### src/rtl/star_split_if.sv
// AXI-Stream style channel used on the chained input and on both outputs of the ring splitter.
// The master drives data/valid/last and the slave drives ready.
interface star_split_if #(
    parameter int DATA_WIDTH = 64
);
    logic [DATA_WIDTH-1:0] TDATA;
    logic                  TVALID;
    logic                  TREADY;
    logic                  TLAST;

    modport master (output TDATA, output TVALID, output TLAST, input TREADY);
    modport slave  (input TDATA, input TVALID, input TLAST, output TREADY);
endinterface

### src/rtl/star_split.sv
// Ring-node packet splitter: steers each chained packet to the local sink, onward, or both (broadcast).
// Both outputs are fed from independent 2-entry buffers, so output ready never reaches in.TREADY combinationally.
module star_split #(
    parameter int DATA_WIDTH = 64,
    parameter int DEST_WIDTH = 8,
    parameter int DEST_LSB   = 56,
    parameter int NODE_ID    = 0,
    parameter int BCAST_EN   = 0
) (
    input  logic          clk,
    input  logic          rst,
    star_split_if.slave   in,
    star_split_if.master  loc,
    star_split_if.master  nxt,
    output logic [15:0]   loc_pkts
);

    localparam logic [DEST_WIDTH-1:0] NODE_ADDR = DEST_WIDTH'(NODE_ID);

    typedef enum logic [1:0] {
        ST_HDR = 2'd0,
        ST_LOC = 2'd1,
        ST_FWD = 2'd2,
        ST_BC  = 2'd3
    } state_e;

    state_e                state_q, state_d, route_s;
    logic [DEST_WIDTH-1:0] hdr_s;
    logic                  in_ready_s;
    logic                  acc_s;
    logic [1:0]            wr_s, rd_s, valid_s, space_s, ready_s;
    logic [1:0]            cnt_q    [2];
    logic                  wr_ptr_q [2];
    logic                  rd_ptr_q [2];
    logic [DATA_WIDTH:0]   ent_q    [2][2];
    logic [15:0]           pkts_q;

    // Local address wins over broadcast when the node itself is all-ones.
    function automatic state_e decode_f(input logic [DEST_WIDTH-1:0] hdr);
        state_e r;
        if (hdr == NODE_ADDR) begin
            r = ST_LOC;
        end else if ((BCAST_EN != 0) && (hdr == {DEST_WIDTH{1'b1}})) begin
            r = ST_BC;
        end else begin
            r = ST_FWD;
        end
        return r;
    endfunction

    assign hdr_s   = in.TDATA[DEST_LSB +: DEST_WIDTH];
    assign ready_s = {nxt.TREADY, loc.TREADY};

    // Route for the present flit: decoded live on a header, frozen otherwise.
    always_comb begin
        route_s = state_q;
        if (state_q == ST_HDR) begin
            route_s = decode_f(hdr_s);
        end else begin
            route_s = state_q;
        end
    end

    // Input ready from buffer occupancy only; broadcast needs room on both sides.
    always_comb begin
        in_ready_s = 1'b0;
        case (route_s)
            ST_LOC:  in_ready_s = space_s[0];
            ST_FWD:  in_ready_s = space_s[1];
            ST_BC:   in_ready_s = space_s[0] & space_s[1];
            default: in_ready_s = 1'b0;
        endcase
    end

    assign in.TREADY = rst & in_ready_s;
    assign acc_s     = in.TVALID & in.TREADY;

    // Buffer write enables for the accepted flit.
    always_comb begin
        wr_s = 2'b00;
        if (acc_s) begin
            case (route_s)
                ST_LOC:  wr_s = 2'b01;
                ST_FWD:  wr_s = 2'b10;
                ST_BC:   wr_s = 2'b11;
                default: wr_s = 2'b00;
            endcase
        end else begin
            wr_s = 2'b00;
        end
    end

    // Next packet state: adopt the route on a header, return to HDR on any accepted last flit.
    always_comb begin
        state_d = state_q;
        if (acc_s) begin
            if (in.TLAST) begin
                state_d = ST_HDR;
            end else begin
                state_d = route_s;
            end
        end else begin
            state_d = state_q;
        end
    end

    // Packet state register.
    always_ff @(posedge clk or negedge rst) begin
        if (!rst) begin
            state_q <= ST_HDR;
        end else begin
            state_q <= state_d;
        end
    end

    // Index 0 feeds loc, index 1 feeds nxt.
    for (genvar g = 0; g < 2; g++) begin : g_buf
        assign valid_s[g] = (cnt_q[g] != 2'd0);
        assign space_s[g] = (cnt_q[g] != 2'd2);
        assign rd_s[g]    = valid_s[g] & ready_s[g];

        // Two-entry circular buffer: occupancy, pointers and storage.
        always_ff @(posedge clk or negedge rst) begin
            if (!rst) begin
                cnt_q[g]    <= 2'd0;
                wr_ptr_q[g] <= 1'b0;
                rd_ptr_q[g] <= 1'b0;
                ent_q[g][0] <= '0;
                ent_q[g][1] <= '0;
            end else begin
                case ({wr_s[g], rd_s[g]})
                    2'b10:   cnt_q[g] <= cnt_q[g] + 2'd1;
                    2'b01:   cnt_q[g] <= cnt_q[g] - 2'd1;
                    default: cnt_q[g] <= cnt_q[g];
                endcase
                if (wr_s[g]) begin
                    ent_q[g][wr_ptr_q[g]] <= {in.TLAST, in.TDATA};
                    wr_ptr_q[g]           <= ~wr_ptr_q[g];
                end
                if (rd_s[g]) begin
                    rd_ptr_q[g] <= ~rd_ptr_q[g];
                end
            end
        end
    end

    assign loc.TVALID              = valid_s[0];
    assign {loc.TLAST, loc.TDATA}  = ent_q[0][rd_ptr_q[0]];
    assign nxt.TVALID              = valid_s[1];
    assign {nxt.TLAST, nxt.TDATA}  = ent_q[1][rd_ptr_q[1]];

    // Count packets completed on the local output.
    always_ff @(posedge clk or negedge rst) begin
        if (!rst) begin
            pkts_q <= 16'd0;
        end else if (rd_s[0] && loc.TLAST) begin
            pkts_q <= pkts_q + 16'd1;
        end else begin
            pkts_q <= pkts_q;
        end
    end

    assign loc_pkts = pkts_q;

endmodule

### src/flat_wrapper.sv
// flat-port wrapper written by rule: the top's interface ports become plain ports
module star_split_flat 
#(
    parameter int DATA_WIDTH = 64,
    parameter int DEST_WIDTH = 8,
    parameter int DEST_LSB   = 56,
    parameter int NODE_ID    = 0,
    parameter int BCAST_EN   = 0
)
  (clk, rst, loc_pkts, in_TDATA, in_TVALID, in_TLAST, in_TREADY, loc_TDATA, loc_TVALID, loc_TLAST, loc_TREADY, nxt_TDATA, nxt_TVALID, nxt_TLAST, nxt_TREADY);
  star_split_if #(.DATA_WIDTH(DATA_WIDTH)) in_i ();
  star_split_if #(.DATA_WIDTH(DATA_WIDTH)) loc_i ();
  star_split_if #(.DATA_WIDTH(DATA_WIDTH)) nxt_i ();
  input  logic clk;
  input  logic rst;
  output logic [15:0] loc_pkts;
  input wire logic [$bits(in_i.TDATA)-1:0] in_TDATA;
  input wire logic [$bits(in_i.TVALID)-1:0] in_TVALID;
  input wire logic [$bits(in_i.TLAST)-1:0] in_TLAST;
  output wire logic [$bits(in_i.TREADY)-1:0] in_TREADY;
  output wire logic [$bits(loc_i.TDATA)-1:0] loc_TDATA;
  output wire logic [$bits(loc_i.TVALID)-1:0] loc_TVALID;
  output wire logic [$bits(loc_i.TLAST)-1:0] loc_TLAST;
  input wire logic [$bits(loc_i.TREADY)-1:0] loc_TREADY;
  output wire logic [$bits(nxt_i.TDATA)-1:0] nxt_TDATA;
  output wire logic [$bits(nxt_i.TVALID)-1:0] nxt_TVALID;
  output wire logic [$bits(nxt_i.TLAST)-1:0] nxt_TLAST;
  input wire logic [$bits(nxt_i.TREADY)-1:0] nxt_TREADY;
  assign in_i.TDATA = in_TDATA;
  assign in_i.TVALID = in_TVALID;
  assign in_i.TLAST = in_TLAST;
  assign in_TREADY = in_i.TREADY;
  assign loc_TDATA = loc_i.TDATA;
  assign loc_TVALID = loc_i.TVALID;
  assign loc_TLAST = loc_i.TLAST;
  assign loc_i.TREADY = loc_TREADY;
  assign nxt_TDATA = nxt_i.TDATA;
  assign nxt_TVALID = nxt_i.TVALID;
  assign nxt_TLAST = nxt_i.TLAST;
  assign nxt_i.TREADY = nxt_TREADY;
  star_split #(.DATA_WIDTH(DATA_WIDTH), .DEST_WIDTH(DEST_WIDTH), .DEST_LSB(DEST_LSB), .NODE_ID(NODE_ID), .BCAST_EN(BCAST_EN)) u_core (.clk(clk), .rst(rst), .in(in_i), .loc(loc_i), .nxt(nxt_i), .loc_pkts(loc_pkts));
endmodule
### config.mk
export PLATFORM = ihp-sg13g2
export DESIGN_NAME = star_split_flat
export DESIGN_NICKNAME = d
export VERILOG_FILES = /design/src/rtl/star_split_if.sv /design/src/rtl/star_split.sv /design/src/flat_wrapper.sv
export SDC_FILE = /design/constraint.sdc
export NUM_CORES = 1
export LEC_CHECK = 0
export ABC_AREA = 1
export ABC_CLOCK_PERIOD_IN_PS = 3100
export BUFFER_PORTS_ARGS = -buffer_cell sg13g2_buf_2
export CORE_AREA = 20 20 313 316
export DETAILED_ROUTE_END_ITERATION = 8
export DIE_AREA = 0 0 333 336
export SYNTH_ARGS = -nofsm -noshare
export SYNTH_HDL_FRONTEND = slang
export SYNTH_SLANG_ARGS = --single-unit
### constraint.sdc
create_clock -name clk -period 3.1 [get_ports clk]
set_clock_uncertainty 0.05 [all_clocks]
set_input_delay 0.62 -clock clk [delete_from_list [all_inputs] [get_ports clk]]
set_output_delay 0.62 -clock clk [all_outputs]
set_load 0.05 [all_outputs]
# == Word-level counts from Yosys, hierarchy flattened ==
# Index checks and enable logic that the tools add are counted.
# classes
addsub,5
order_cmp,6
eq_ne,9
mux,20
n_bitwise,13
n_reduce_logical,9
# ops
cell,count
65-bit two-way mux,8
130-bit bitwise mux,2
65-bit demux with 1-bit select,2
"16-bit by 1-bit adder with 16-bit output, second input constant",1
"2-bit equality test, second input constant",4
"2-bit >= comparator, second input constant",4
8-bit zero test,1
2-bit two-way mux,4
1-bit inverter with 2-bit output,4
2-bit one-hot mux with 2 select lines,2
2-bit nonzero test,4
"2-bit by 1-bit equality test with 1-bit output, second input constant",3
2-bit one-hot mux with 3 select lines,1
1-bit AND,5
"2-bit by 1-bit adder with 2-bit output, second input constant",2
"2-bit by 1-bit less-than comparator with 1-bit output, second input constant",2
"2-bit != test, second input constant",2
1-bit inverter,4
"2-bit by 1-bit subtractor with 2-bit output, second input constant",2
1-bit logical AND,3
1-bit one-hot mux with 3 select lines,1
2-bit zero test,1
# word_totals
ff_bits,286
in_bits,70
elab_cells,74

# == Longest topological paths before layout ==
# Gate-level depths: netlist (run 1).
# depth
word_depth,10
ltp_mapped,17
mapped_depth_nobuf,14

# == Worst setup path before layout (run 1) ==
# OpenSTA, ideal clock, no wires.
# synth_path
path_type,input -> register
from,input in_TDATA[56]
to,register u_core.ent_q[199] (netlist name)
arrival_time_ns,1.835
path_slack_ns,1.088
stages,15
path_buffers,4
cell_sequence,inv_2 nand2_1 nor2_1 nand3_1 nand2_2 a21oi_1 nor2_2 nand3_1 buf_2 inv_2 nand2b_1 buf_2 buf_4 buf_4 o21ai_1
# synth_via
elab_chain_len,8
elab_cells_between_ends,11
cone_classes,eq/ne (3); mux (5); bitwise (2); reduce/logical (1)
# synth_rtl
element,line_no,text
start: declaration,flat_wrapper.sv:17,input wire logic [$bits(in_i.TDATA)-1:0] in_TDATA;
8-bit zero test *,star_split.sv:41,if (hdr == NODE_ADDR) begin
2-bit two-way mux *,star_split.sv:41,
2-bit two-way mux *,star_split.sv:57,if (state_q == ST_HDR) begin
2-bit equality test or 2-bit by 1-bit equality test with 1-bit output (tied branches),star_split.sv:67,case (route_s)
1-bit one-hot mux with 3 select lines *,star_split.sv:67,
1-bit AND *,star_split.sv:75,assign in.TREADY = rst & in_ready_s;
net in_TREADY,flat_wrapper.sv:20,output wire logic [$bits(in_i.TREADY)-1:0] in_TREADY;
1-bit AND *,star_split.sv:76,assign acc_s = in.TVALID & in.TREADY;
2-bit two-way mux *,star_split.sv:81,if (acc_s) begin
end signal: indexed assignment,star_split.sv:137,"ent_q[g][wr_ptr_q[g]] <= {in.TLAST, in.TDATA};"
end: declaration,star_split.sv:35,logic [DATA_WIDTH:0] ent_q [2][2];
# The timed path passes the listed nets; every way through them passes the cells marked *.
# A chain may end at the register's enable or synchronous reset.

# == Worst setup path after layout (run 1) ==
# layout_path
from,register u_core.rd_ptr_q[0] (netlist name)
to,output nxt_TDATA[41]
# layout_via
elab_chain_len,4
# layout_rtl
element,line_no,text
start: declaration,star_split.sv:34,logic rd_ptr_q [2];
start signal: indexed assignment,star_split.sv:141,rd_ptr_q[g] <= ~rd_ptr_q[g];
1-bit inverter with 2-bit output (implied by the code),star_split.sv:150,"assign {nxt.TLAST, nxt.TDATA} = ent_q[1][rd_ptr_q[1]];"
65-bit two-way mux (implied by the code) (3 in series),star_split.sv:150,
end: declaration,flat_wrapper.sv:25,output wire logic [$bits(nxt_i.TDATA)-1:0] nxt_TDATA;
# No other way between the ends. The select of a mux whose other input is x is not followed.

==> results of run 1 <==
worst reg2reg max path, stage delays in order, from the launching register on:
cell and delay (ps):
dfrbpq_1 170, inv_2 60, nand2_1 60, nor2_1 70
nand3_1 110, nand2_2 70, a21oi_1 80, nor2_2 90
nand2_2 90, nor2_2 120, nand2_1 280, buf_4 190
buf_1 150, buf_1 140, nand2_1 60, o21ai_1 50
layer usage:
| layer | track usage | share of wire | vias up |
|---|---|---|---|
| Metal1 | - | - | 4858 |
| Metal2 | 0.1373 | 0.53 | 4470 |
| Metal4 | 0 | 0.010 | 0 |
| Metal5 | 0 | 0 | - |
| Metal3 | 0.09434 | 0.46 | 75 |
cells in the mapped netlist (3+ instances only):
cell / number
xnor2_1: 10
a21oi_1: 6
mux2_1: 129
nand3_1: 8
o21ai_1: 265
nand2_1: 287
nor3_1: 3
dfrbpq_1: 286
buf_4: 44
inv_2: 7
buf_2: 17
nor2b_1: 4
inv_1: 79
xor2_1: 7
buf_1: 16
nand2b_1: 4
nor2_1: 8
nand2_2: 4
stage by stage:
step	hold WS, ps	area (µm²)
finish	235.5	27420
global route	248.1	27420
CTS	238.4	27420
detailed placement	230.7	25190
global placement	227.0	25190
floorplan	217.2	22930
layout make-up:
cell class	count	area (µm²)	share of cell area
clock inverter	1	7.258	0.0002646
multi-input combinational	742	7486	0.2730
clock buffer	49	2223	0.08105
timing repair buffer	380	3217	0.1173
inverter	86	480.8	0.01753
sequential	286	14010	0.5109
registers in the layout (all words and copies together), names as in the netlist:
signal / cells
u_core.cnt_q: 4
u_core.state_q: 2
u_core.ent_q: 260
u_core.wr_ptr_q: 2
u_core.loc_pkts: 16
u_core.rd_ptr_q: 2
how the worst max path moves through the flow:
stage,endpoint,slack (ps),cells past startpoint
CTS,nxt_TDATA[41],720,4
floorplan,u_core.ent_q[199]$_DFFE_PN0P_,1090,15
detailed placement,u_core.ent_q[85]$_DFFE_PN0P_,540,15
global placement,u_core.ent_q[79]$_DFFE_PN0P_,600,16
finish,nxt_TDATA[41],810,4
global route,u_core.ent_q[85]$_DFFE_PN0P_,630,16
cells by family after synthesis:
kind of cell              after synthesis  synth area share
and+or+nand+nor                       325            0.1064
DFF                                   286            0.6109
AOI/OAI and AO/OA                     271            0.1072
buffers and inverters                 165           0.06266
muxes                                 129            0.1021
xor gates and xnor gates               17           0.01076
power groups by stage:
stage | clock network (mW) | logic (mW) | registers [mW]
6_report | 3.42 | 3.46 | 6.52
5_1_grt | 3.59 | 3.73 | 6.58
4_1_cts | 3.46 | 3.53 | 6.52
3_5_place_dp | 0 | 3.51 | 6.55
3_3_place_gp | 0 | 3.48 | 6.53
2_1_floorplan | 0 | 2.49 | 6.45
==> out/metrics.csv, run 1 <==
stage;metric;value;unit
run_status;status;completed;
worst_setup_path;start_kind;register;
synthesis;synthDistinctLibCells;23;
final_layout;final_cell_mix;287 x nand2_1, 286 x dfrbpq_1, 265 x o21ai_1, 223 x buf_2, 152 x buf_1;
synthesis;netlist.area_leader.share;0.6109;
sta;finalSetupTns;0;ps
floorplan;ios;219;
worst_setup_path;regToRegSetupSlack;1110;ps
worst_hold_path;hold_end;u_core.ent_q[210]$_DFFE_PN0P_;
cts;clk_pin_slew;20;ps
synthesis;yosys_warnings;1;
final_layout;utilization;0.3218;
final_layout;drive_above_1_share;0.1898;
sta;tightest_slew;286.6;ps
routing;route.antenna.remaining_nets;0;
worst_hold_path;min_from;u_core.ent_q[210]$_DFFE_PN0P_;
synthesis;synth-seq-area-share;0.6109;
pwr;power.net_switching;3.624;mW
cts;clock_sinks;286;
floorplan;start_util;0.2691;
pwr;seqPwrFrac;0.486;
floorplan;design.core.area;85220;µm²
cts;htree_levels;3;
worst_setup_path;path_common_cell;buf_1;
worst_setup_path;regToRegStartpoint;u_core.state_q[1]$_DFFE_PN0P_;
routing;via_per_inst;6.090;
final_layout;insertedDiodeCount;0;
placed_design;place_ws;540.3;ps
routing;dr.pass1.iters;4;
sta;max_freq;437.0;MHz
worst_setup_path;cp_slowest_cell;dfrbpq_1;
cts;cts.path.max_buffers;3;
floorplan;dieWidth;333;µm
pwr;combinationalPowerShare;0.258;
pwr;p_total;13.40;mW
synthesis;netlist_top_cells_area;dfrbpq_1 61%, o21ai_1 10%, mux2_1 10%, nand2_1 9.1%, buf_4 2.8%;
cts;cts-root-buf;buf_16;
grt;grt.overflow.total;0;
pwr;p_leak;3784;nW
worst_setup_path;max_stage_delay;350;ps
worst_setup_path;cp_max_fo;8;
synthesis;synth_cells;1193;
cts;cts_setup_buffers;0;
routing;metal2_length;26440;µm
worst_setup_path;worstPathCellList;buf_1 > buf_1 > mux2_1 > buf_2;
worst_setup_path;cp.arrival;1620;ps
floorplan;placementRows;77;
worst_setup_path;reg2reg_to;u_core.ent_q[85]$_DFFE_PN0P_;
worst_setup_path;ff2ff_path_depth;15;
final_layout;layout.nets;1611;
synthesis;avgSynthCellArea;19.22;µm²
grt;grt_max_degree;9;
placed_design;globalplace.congestion;0.5388;
pwr;pwr-share-clk;0.256;
cts;cts-resized-gates;0;
pwr;power.internal;9.772;mW
job;cap_violations;0;
sta;slew_viol_final;0;
final_layout;stdcell_count;1544;
routing;wl;49460;µm
routing;drc_errors;0;
worst_hold_path;hold_path_class;reg -> reg;
worst_hold_path;hold_depth;2;
routing;dr_total_vias;9403;
cts;cts_buffers;45;
pwr;switching_share;0.2704;
final_layout;syn_to_final_growth;19.58;%
routing;drt_iter0_markers;446;
grt;antenna_found_initial;0;
sta;fin_crit_sh;0.7382;
cts;hold_buffers;0;
grt;grt_pass1_vias;9956;
worst_setup_path;worst_ep_required_time;2430;ps
synthesis;synth_area;22930;µm²
floorplan;die_y;336;µm
grt;grt_first_pass_wirelength;73680;µm
routing;wl_metal4;507;µm
synthesis;yosys_register_bits;286;
sta;fin_crit;2288;ps
final_layout;final_common_cell;nand2_1;
floorplan;nWellTaps;0;
grt;track_usage;0.05683;
cts;clock_latency;270;ps
sta;slew_headroom;0.8857;
sta;finalSetupViolations;0;
synthesis;syn_nets;1263;
placed_design;hpwl;39150;µm
placed_design;portBuffers;218;
sta;rsz0062_at_grt;no;
synthesis;ys.flop_type;dfrbpq_1;
synthesis;yosysTopAreaCell;dfrbpq_1;
routing;wl_metal3;22520;µm
sta;layout_setup_ws;811.7;ps
worst_setup_path;crit_type;reg -> out;
sta;hold_viol;0;
worst_setup_path;cpLargestDelayFamily;buffers and inverters;
sta;drv_fanout;0;
worst_setup_path;crit_buf_inv;3;
routing;wl_per_cell;32.04;µm
worst_setup_path;worstSetupEndpointType;output port;
worst_setup_path;critPathLaunch;u_core.rd_ptr_q[0]$_DFFE_PN0P_;
cts;cts_tree;built;
pwr;ir_worst_vdd;0.01316;V
placed_design;dpl.cell_count;1494;
final_layout;fillers;5505;
pwr;p_per_area;488.6;nW/µm²
floorplan;die_area;111900;µm²
(Power assumes the default switching activity.)
==> inputs of run 2 (changes only) <==
--- a/config.mk
+++ b/config.mk
@@ -6,7 +6,7 @@
 export NUM_CORES = 1
 export LEC_CHECK = 0
 export ABC_AREA = 1
-export ABC_CLOCK_PERIOD_IN_PS = 3100
+export ABC_CLOCK_PERIOD_IN_PS = 1800
 export BUFFER_PORTS_ARGS = -buffer_cell sg13g2_buf_2
 export CORE_AREA = 20 20 313 316
 export DETAILED_ROUTE_END_ITERATION = 8
==> constraint.sdc (replaced) <==
create_clock -name clk -period 1.8 [get_ports clk]
set_clock_uncertainty 0.05 [all_clocks]
set_input_delay 0.36 -clock clk [delete_from_list [all_inputs] [get_ports clk]]
set_output_delay 0.36 -clock clk [all_outputs]
set_load 0.05 [all_outputs]
==> run 2 against run 1 <==
Clock power up 75%. Largest power group unchanged. Hold slack worse by 30 ps. Setup slack worse by 670 ps. Critical endpoint is now loc_TDATA[42]. Die area unchanged.
==> out/metrics.csv, run 2 (synthesis results as in run 1) <==
stage;metric;value;unit;change
final_layout;largest_reg_flops;260;;unchanged
worst_setup_path;start_kind;register;;
placed_design;globalplace.congestion;0.5412;;+0.45%
routing;dr_total_vias;9468;;+0.69%
floorplan;start_util;0.2691;;unchanged
routing;drt_iter0_markers;338;;-24%
cts;hold_buffers;0;;unchanged
grt;grt_max_degree;9;;unchanged
floorplan;design.core.area;85220;µm²;unchanged
sta;fin_crit_sh;0.9190;;
cts;cts-root-buf;buf_16;;
worst_setup_path;cp.arrival;1240;ps;-380 ps
floorplan;die_area;111900;µm²;unchanged
worst_setup_path;cp_slowest_cell;dfrbpq_2;;
cts;cts_buffers;45;;unchanged
routing;via_per_inst;6.011;;-1.3%
routing;wl_metal3;23380;µm;+3.8%
final_layout;top_register;u_core.ent_q;;
final_layout;final_cell_mix;287 x nand2_1, 284 x dfrbpq_1, 265 x o21ai_1, 248 x buf_2, 129 x mux2_1;;
placed_design;portBuffers;218;;unchanged
routing;wl_per_cell;32.27;µm;+0.72%
worst_hold_path;hold_path_class;in -> reg;;
floorplan;die_y;336;µm;unchanged
final_layout;final_common_cell;nand2_1;;
pwr;p_per_area;823.0;nW/µm²;+68%
grt;grt.overflow.total;0;;unchanged
sta;drv_fanout;0;;unchanged
job;cap_violations;0;;unchanged
cts;clock_latency;270;ps;about the same
final_layout;stdcell_area;28570;µm²;+4.2%
grt;antenna_found_initial;0;;unchanged
cts;cts_tree;built;;
worst_setup_path;path_common_cell;buf_2;;
floorplan;placementRows;77;;unchanged
sta;finalSetupTns;0;ps;unchanged
sta;hold_viol;0;;unchanged
floorplan;ios;219;;unchanged
worst_setup_path;cpLargestDelayFamily;buffers and inverters;;
routing;route.antenna.remaining_nets;0;;unchanged
final_layout;insertedDiodeCount;0;;unchanged
worst_setup_path;max_stage_delay;240;ps;-110 ps
grt;grt_pass1_vias;10240;;+2.8%
worst_setup_path;crit_type;reg -> out;;
worst_setup_path;ff2ff_path_depth;7;;-8
placed_design;hpwl;39570;µm;+1.1%
cts;cts.path.max_buffers;3;;unchanged
grt;track_usage;0.05871;;+0.001877
sta;finalSetupViolations;0;;unchanged
cts;clk_pin_slew;30;ps;about the same
worst_setup_path;worstPathCellList;buf_2 > buf_2 > mux2_1 > buf_2;;
routing;drc_errors;0;;unchanged
worst_setup_path;worst_ep_required_time;1390;ps;-1040 ps
worst_setup_path;crit_buf_inv;3;;unchanged
placed_design;placed_area;26300;µm²;+4.4%
floorplan;dieWidth;333;µm;unchanged
sta;slew_headroom;0.8975;;+0.01187
floorplan;nWellTaps;0;;unchanged
routing;metal2_length;27190;µm;+2.8%
final_layout;syn_to_final_growth;24.56;%;
pwr;ir_worst_vdd;0.01182;V;-10%
worst_setup_path;cp_max_fo;8;;unchanged
grt;grt_first_pass_wirelength;76020;µm;+3.2%
sta;max_freq;604.5;MHz;
final_layout;drive_above_1_share;0.2508;;+0.06103
routing;dr.pass1.iters;5;;+1
run_status;status;completed;;
cts;clock_sinks;286;;unchanged
pwr;p_leak;3740;nW;-1.2%
worst_setup_path;cp.depth;4;;unchanged
routing;wl;50820;µm;+2.7%
final_layout;layout.nets;1642;;+1.9%
final_layout;fillers;5437;;-1.2%
routing;wl_metal4;250;µm;-51%
worst_hold_path;hold_depth;2;;unchanged
sta;rsz0062_at_grt;no;;
sta;slew_viol_final;0;;unchanged
worst_setup_path;worstSetupEndpointType;output port;;
cts;htree_levels;3;;unchanged
sta;fin_crit;1654;ps;
routing;top_layer;Metal4;;
sta;tightest_slew;256.9;ps;-29.76 ps
==> run 2: changes by cell type in the layout (fill, tap and decap cells not counted) <==
cell      change
dfrbpq_1      -2
buf_8        +22
buf_16        +4
dfrbpq_2      +2
buf_1        -69
buf_2        +25
buf_4        +49
==> run 2: what timing repair did <==
item                                    CTS  global route
cloned                                    0             0
setup buffers                             0             0
endpoints found under the setup margin   52            29
gates resized for setup                   8             3
==> run 2: cell type report <==
type | instances | area (µm²) | share of cell area
flip-flops and latches | 286 | 14010 | 0.4906
multi-input cells | 742 | 7486 | 0.2621
repair buffers | 411 | 4355 | 0.1524
clock buffers | 49 | 2223 | 0.07781
inverters | 86 | 480.8 | 0.01683
clock inverters | 1 | 7.258 | 0.0002541
==> run 2: final timing paths <==
check,slack [ps],endpoint,start
max in group asynchronous,510,u_core.ent_q[232]$_DFFE_PN0P_,rst
setup reg to reg,200,u_core.loc_pkts[15]$_DFFE_PN0P_,u_core.rd_ptr_q[1]$_DFFE_PN0P_
hold / removal,210,u_core.state_q[0]$_DFFE_PN0P_,in_TLAST
hold reg to reg,240,u_core.ent_q[232]$_DFFE_PN0P_,u_core.ent_q[232]$_DFFE_PN0P_
min in group asynchronous,380,u_core.ent_q[121]$_DFFE_PN0P_,rst
setup / recovery,150,loc_TDATA[42],u_core.rd_ptr_q[1]$_DFFE_PN0P_
==> run 2: worst reg2reg max path: cells and delay by family, from the launching register on <==
| family | cells | stage delay (ps) |
|---|---|---|
| compound gates | 1 | 220 |
| flops | 1 | 230 |
| xor+xnor | 1 | 130 |
| simple gates | 5 | 850 |
==> run 2: through the flow <==
stage / setup WS, ps / cells / total power [mW] / hold slack, ps / utilization
final: 145.8 / 1575 / 23.51 / 206.0 / 0.3352
after floorplan: 12.55 / 1193 / 15.39 / 217.2 / -
after global placement: -23.85 / 1525 / 17.54 / 224.9 / 0.3086
after global routing: 7.879 / 1575 / 24.40 / 181.8 / 0.3352
after CTS: 10.27 / 1575 / 23.67 / 162.3 / 0.3351
after detailed placement: -92.76 / 1525 / 17.65 / 229.8 / 0.3086
==> run 2: power breakdown <==
group | internal, mW | switching (mW) | total, mW
combinational | 2.49 | 3.85 | 6.33
sequential | 10.7 | 0.524 | 11.2
clock | 3.96 | 2.00 | 5.97
total | 17.1 | 6.37 | 23.5
==> run 2: per-layer routing <==
metal / up-vias / GRT usage
Metal5: - / 0
Metal4: 0 / 0
Metal3: 48 / 0.09758
Metal2: 4495 / 0.1417
Metal1: 4925 / -
==> inputs of run 3 (changes only) <==
--- a/config.mk
+++ b/config.mk
@@ -7,10 +7,12 @@
 export LEC_CHECK = 0
 export ABC_AREA = 1
 export ABC_CLOCK_PERIOD_IN_PS = 1800
-export BUFFER_PORTS_ARGS = -buffer_cell sg13g2_buf_2
+export BUFFER_PORTS_ARGS = -buffer_cell sg13g2_buf_1
 export CORE_AREA = 20 20 313 316
 export DETAILED_ROUTE_END_ITERATION = 8
 export DIE_AREA = 0 0 333 336
+export SKIP_LAST_GASP = 1
+export SLEW_MARGIN = 10
 export SYNTH_ARGS = -nofsm -noshare
 export SYNTH_HDL_FRONTEND = slang
 export SYNTH_SLANG_ARGS = --single-unit
==> run 3 against run 2 <==
Sequential share of layout area is 1.8 points lower. Final cell count is 0.57% higher. Die area unchanged. Critical endpoint is now loc_TDATA[60]. Flip-flop and latch count unchanged. Total power is 4.0% higher. First-iteration DRC count is 4.1% lower. Final area grew 3.9%. Largest power group unchanged. Clock power down 0.8%. Register-to-register slack gained 20 ps. Combinational power is 16% higher.
==> out/metrics.csv, run 3 (synthesis results as in run 1) <==
stage;metric;value;unit;change
run_status;status;completed;;
placed_design;dpl.cell_count;1534;;+0.59%
final_layout;layout.nets;1651;;+0.55%
cts;cts.path.max_buffers;3;;unchanged
grt;grt.overflow.total;0;;unchanged
final_layout;multi_input_area;7495;µm²;+0.12%
cts;clk_pin_slew;20;ps;about the same
worst_setup_path;start_kind;register;;
worst_setup_path;worstSetupEndpointType;output port;;
worst_setup_path;worstPathCellList;buf_8 > buf_2 > buf_2 > mux2_1 > buf_8;;
worst_setup_path;cp_slowest_cell;mux2_1;;
worst_setup_path;cpLargestDelayFamily;buffers and inverters;;
floorplan;start_util;0.2691;;unchanged
routing;dr_total_vias;9350;;-1.2%
grt;track_usage;0.05836;;-0.0003450
final_layout;drive_above_1_share;0.1780;;-0.07276
sta;slew_headroom;0.8950;;-0.002595
routing;drt_iter0_markers;324;;-4.1%
final_layout;utilization;0.3482;;+0.01303
job;cap_violations;0;;unchanged
routing;wl_metal4;254;µm;+1.6%
grt;grt_first_pass_wirelength;75820;µm;-0.27%
sta;drv_fanout;0;;unchanged
sta;fin_crit_sh;0.9276;;+0.008626
cts;htree_levels;3;;unchanged
sta;finalSetupViolations;0;;unchanged
placed_design;hpwl;39740;µm;+0.41%
floorplan;design.core.area;85220;µm²;unchanged
sta;hold_viol;0;;unchanged
routing;via_per_inst;5.903;;-1.8%
floorplan;ios;219;;unchanged
final_layout;insertedDiodeCount;0;;unchanged
final_layout;stdcell_count;1584;;+0.57%
worst_setup_path;cp_max_fo;8;;unchanged
floorplan;die_y;336;µm;unchanged
floorplan;nWellTaps;0;;unchanged
routing;wl_metal3;23200;µm;-0.76%
worst_setup_path;max_stage_delay;220;ps;-20 ps
cts;hold_buffers;0;;unchanged
routing;wl_per_cell;31.69;µm;-1.8%
floorplan;dieWidth;333;µm;unchanged
final_layout;final_cell_mix;286 x nand2_1, 286 x dfrbpq_1, 265 x o21ai_1, 205 x buf_1, 129 x mux2_1;;
routing;drc_errors;0;;unchanged
routing;dr.pass1.iters;5;;unchanged
worst_setup_path;cp.arrival;1260;ps;+20 ps
final_layout;register_area;14010;µm²;about the same
cts;cts_tree;built;;
worst_hold_path;hold_path_class;in -> reg;;
pwr;ir_worst_vdd;0.02858;V;+140%
pwr;p_per_area;823.8;nW/µm²;about the same
placed_design;placed_area;27380;µm²;+4.1%
cts;clock_sinks;286;;unchanged
grt;grt_pass1_vias;10290;;+0.52%
sta;max_freq;598.9;MHz;-0.93%
floorplan;placementRows;77;;unchanged
sta;slew_viol_final;0;;unchanged
cts;clock_latency;270;ps;about the same
placed_design;portBuffers;218;;unchanged
routing;wl;50190;µm;-1.2%
routing;route.antenna.remaining_nets;0;;unchanged
placed_design;globalplace.congestion;0.5394;;-0.33%
final_layout;syn_to_final_growth;29.40;%;
worst_setup_path;worst_ep_required_time;1390;ps;about the same
grt;antenna_found_initial;0;;unchanged
sta;tightest_slew;263.4;ps;+6.505 ps
sta;fin_crit;1670;ps;+15.53 ps
sta;hold_slack;223.0;ps;+17.02 ps
cts;cts-root-buf;buf_16;;
worst_setup_path;crit_buf_inv;4;;+1
routing;metal2_length;26730;µm;-1.7%
final_layout;largest_reg_flops;260;;unchanged
final_layout;fillers;5339;;-1.8%
cts;cts_buffers;45;;unchanged
floorplan;die_area;111900;µm²;unchanged
sta;rsz0062_at_grt;yes;;
worst_setup_path;crit_type;reg -> out;;
pwr;p_leak;3713;nW;-0.72%
grt;grt_max_degree;9;;unchanged
sta;finalSetupTns;0;ps;unchanged
final_layout;stdcell_area;29680;µm²;+3.9%
final_layout;top_register;u_core.ent_q;;
run 3: cell count changes in the layout (fill, tap and decap cells not counted), sizes merged:
cell and change:
buf +9
run 3: repair_timing:
action                                  in CTS  in global routing
resized for setup                            3                 20
endpoints found under the setup margin      32                 41
setup buffers                                0                  0
run 3: final timing paths:
kind	from	cells after the start	end	slack, ps
setup / recovery	u_core.rd_ptr_q[1]$_DFFE_PN0P_	5	loc_TDATA[60]	130
hold / removal	in_TLAST	2	u_core.state_q[0]$_DFFE_PN0P_	220
setup reg to reg	u_core.state_q[1]$_DFFE_PN0P_	14	u_core.ent_q[58]$_DFFE_PN0P_	220
hold reg to reg	u_core.loc_pkts[15]$_DFFE_PN0P_	1	u_core.loc_pkts[15]$_DFFE_PN0P_	230
max in group asynchronous	rst	5	u_core.ent_q[122]$_DFFE_PN0P_	500
min in group asynchronous	rst	2	u_core.loc_pkts[3]$_DFFE_PN0P_	440
run 3: area by class of cell:
type,instances,share of cell area
multi-input combinational,742,0.2526
sequential,286,0.4721
timing repair buffer,420,0.1840
clock inverter,1,0.0002446
inverter,86,0.01620
clock buffer,49,0.07490
run 3: through the flow:
step	power [mW]	setup WS [ps]
6_report	24.45	130.3
5_1_grt	25.38	-28.14
4_1_cts	24.63	-35.39
3_5_place_dp	18.67	-46.87
3_3_place_gp	18.56	-11.37
2_1_floorplan	15.39	12.55
run 3: metal layers:
metal	share of wire	track usage	vias up
Metal4	0.0051	0	0
Metal3	0.46	0.09863	48
Metal5	0	0	-
Metal1	-	-	4937
Metal2	0.53	0.1388	4365
run 3: report_power, final:
group	internal, mW	switching, mW	total, mW
Sequential	10.7	0.504	11.2
Clock	3.96	1.95	5.92
Combinational	3.38	3.96	7.34
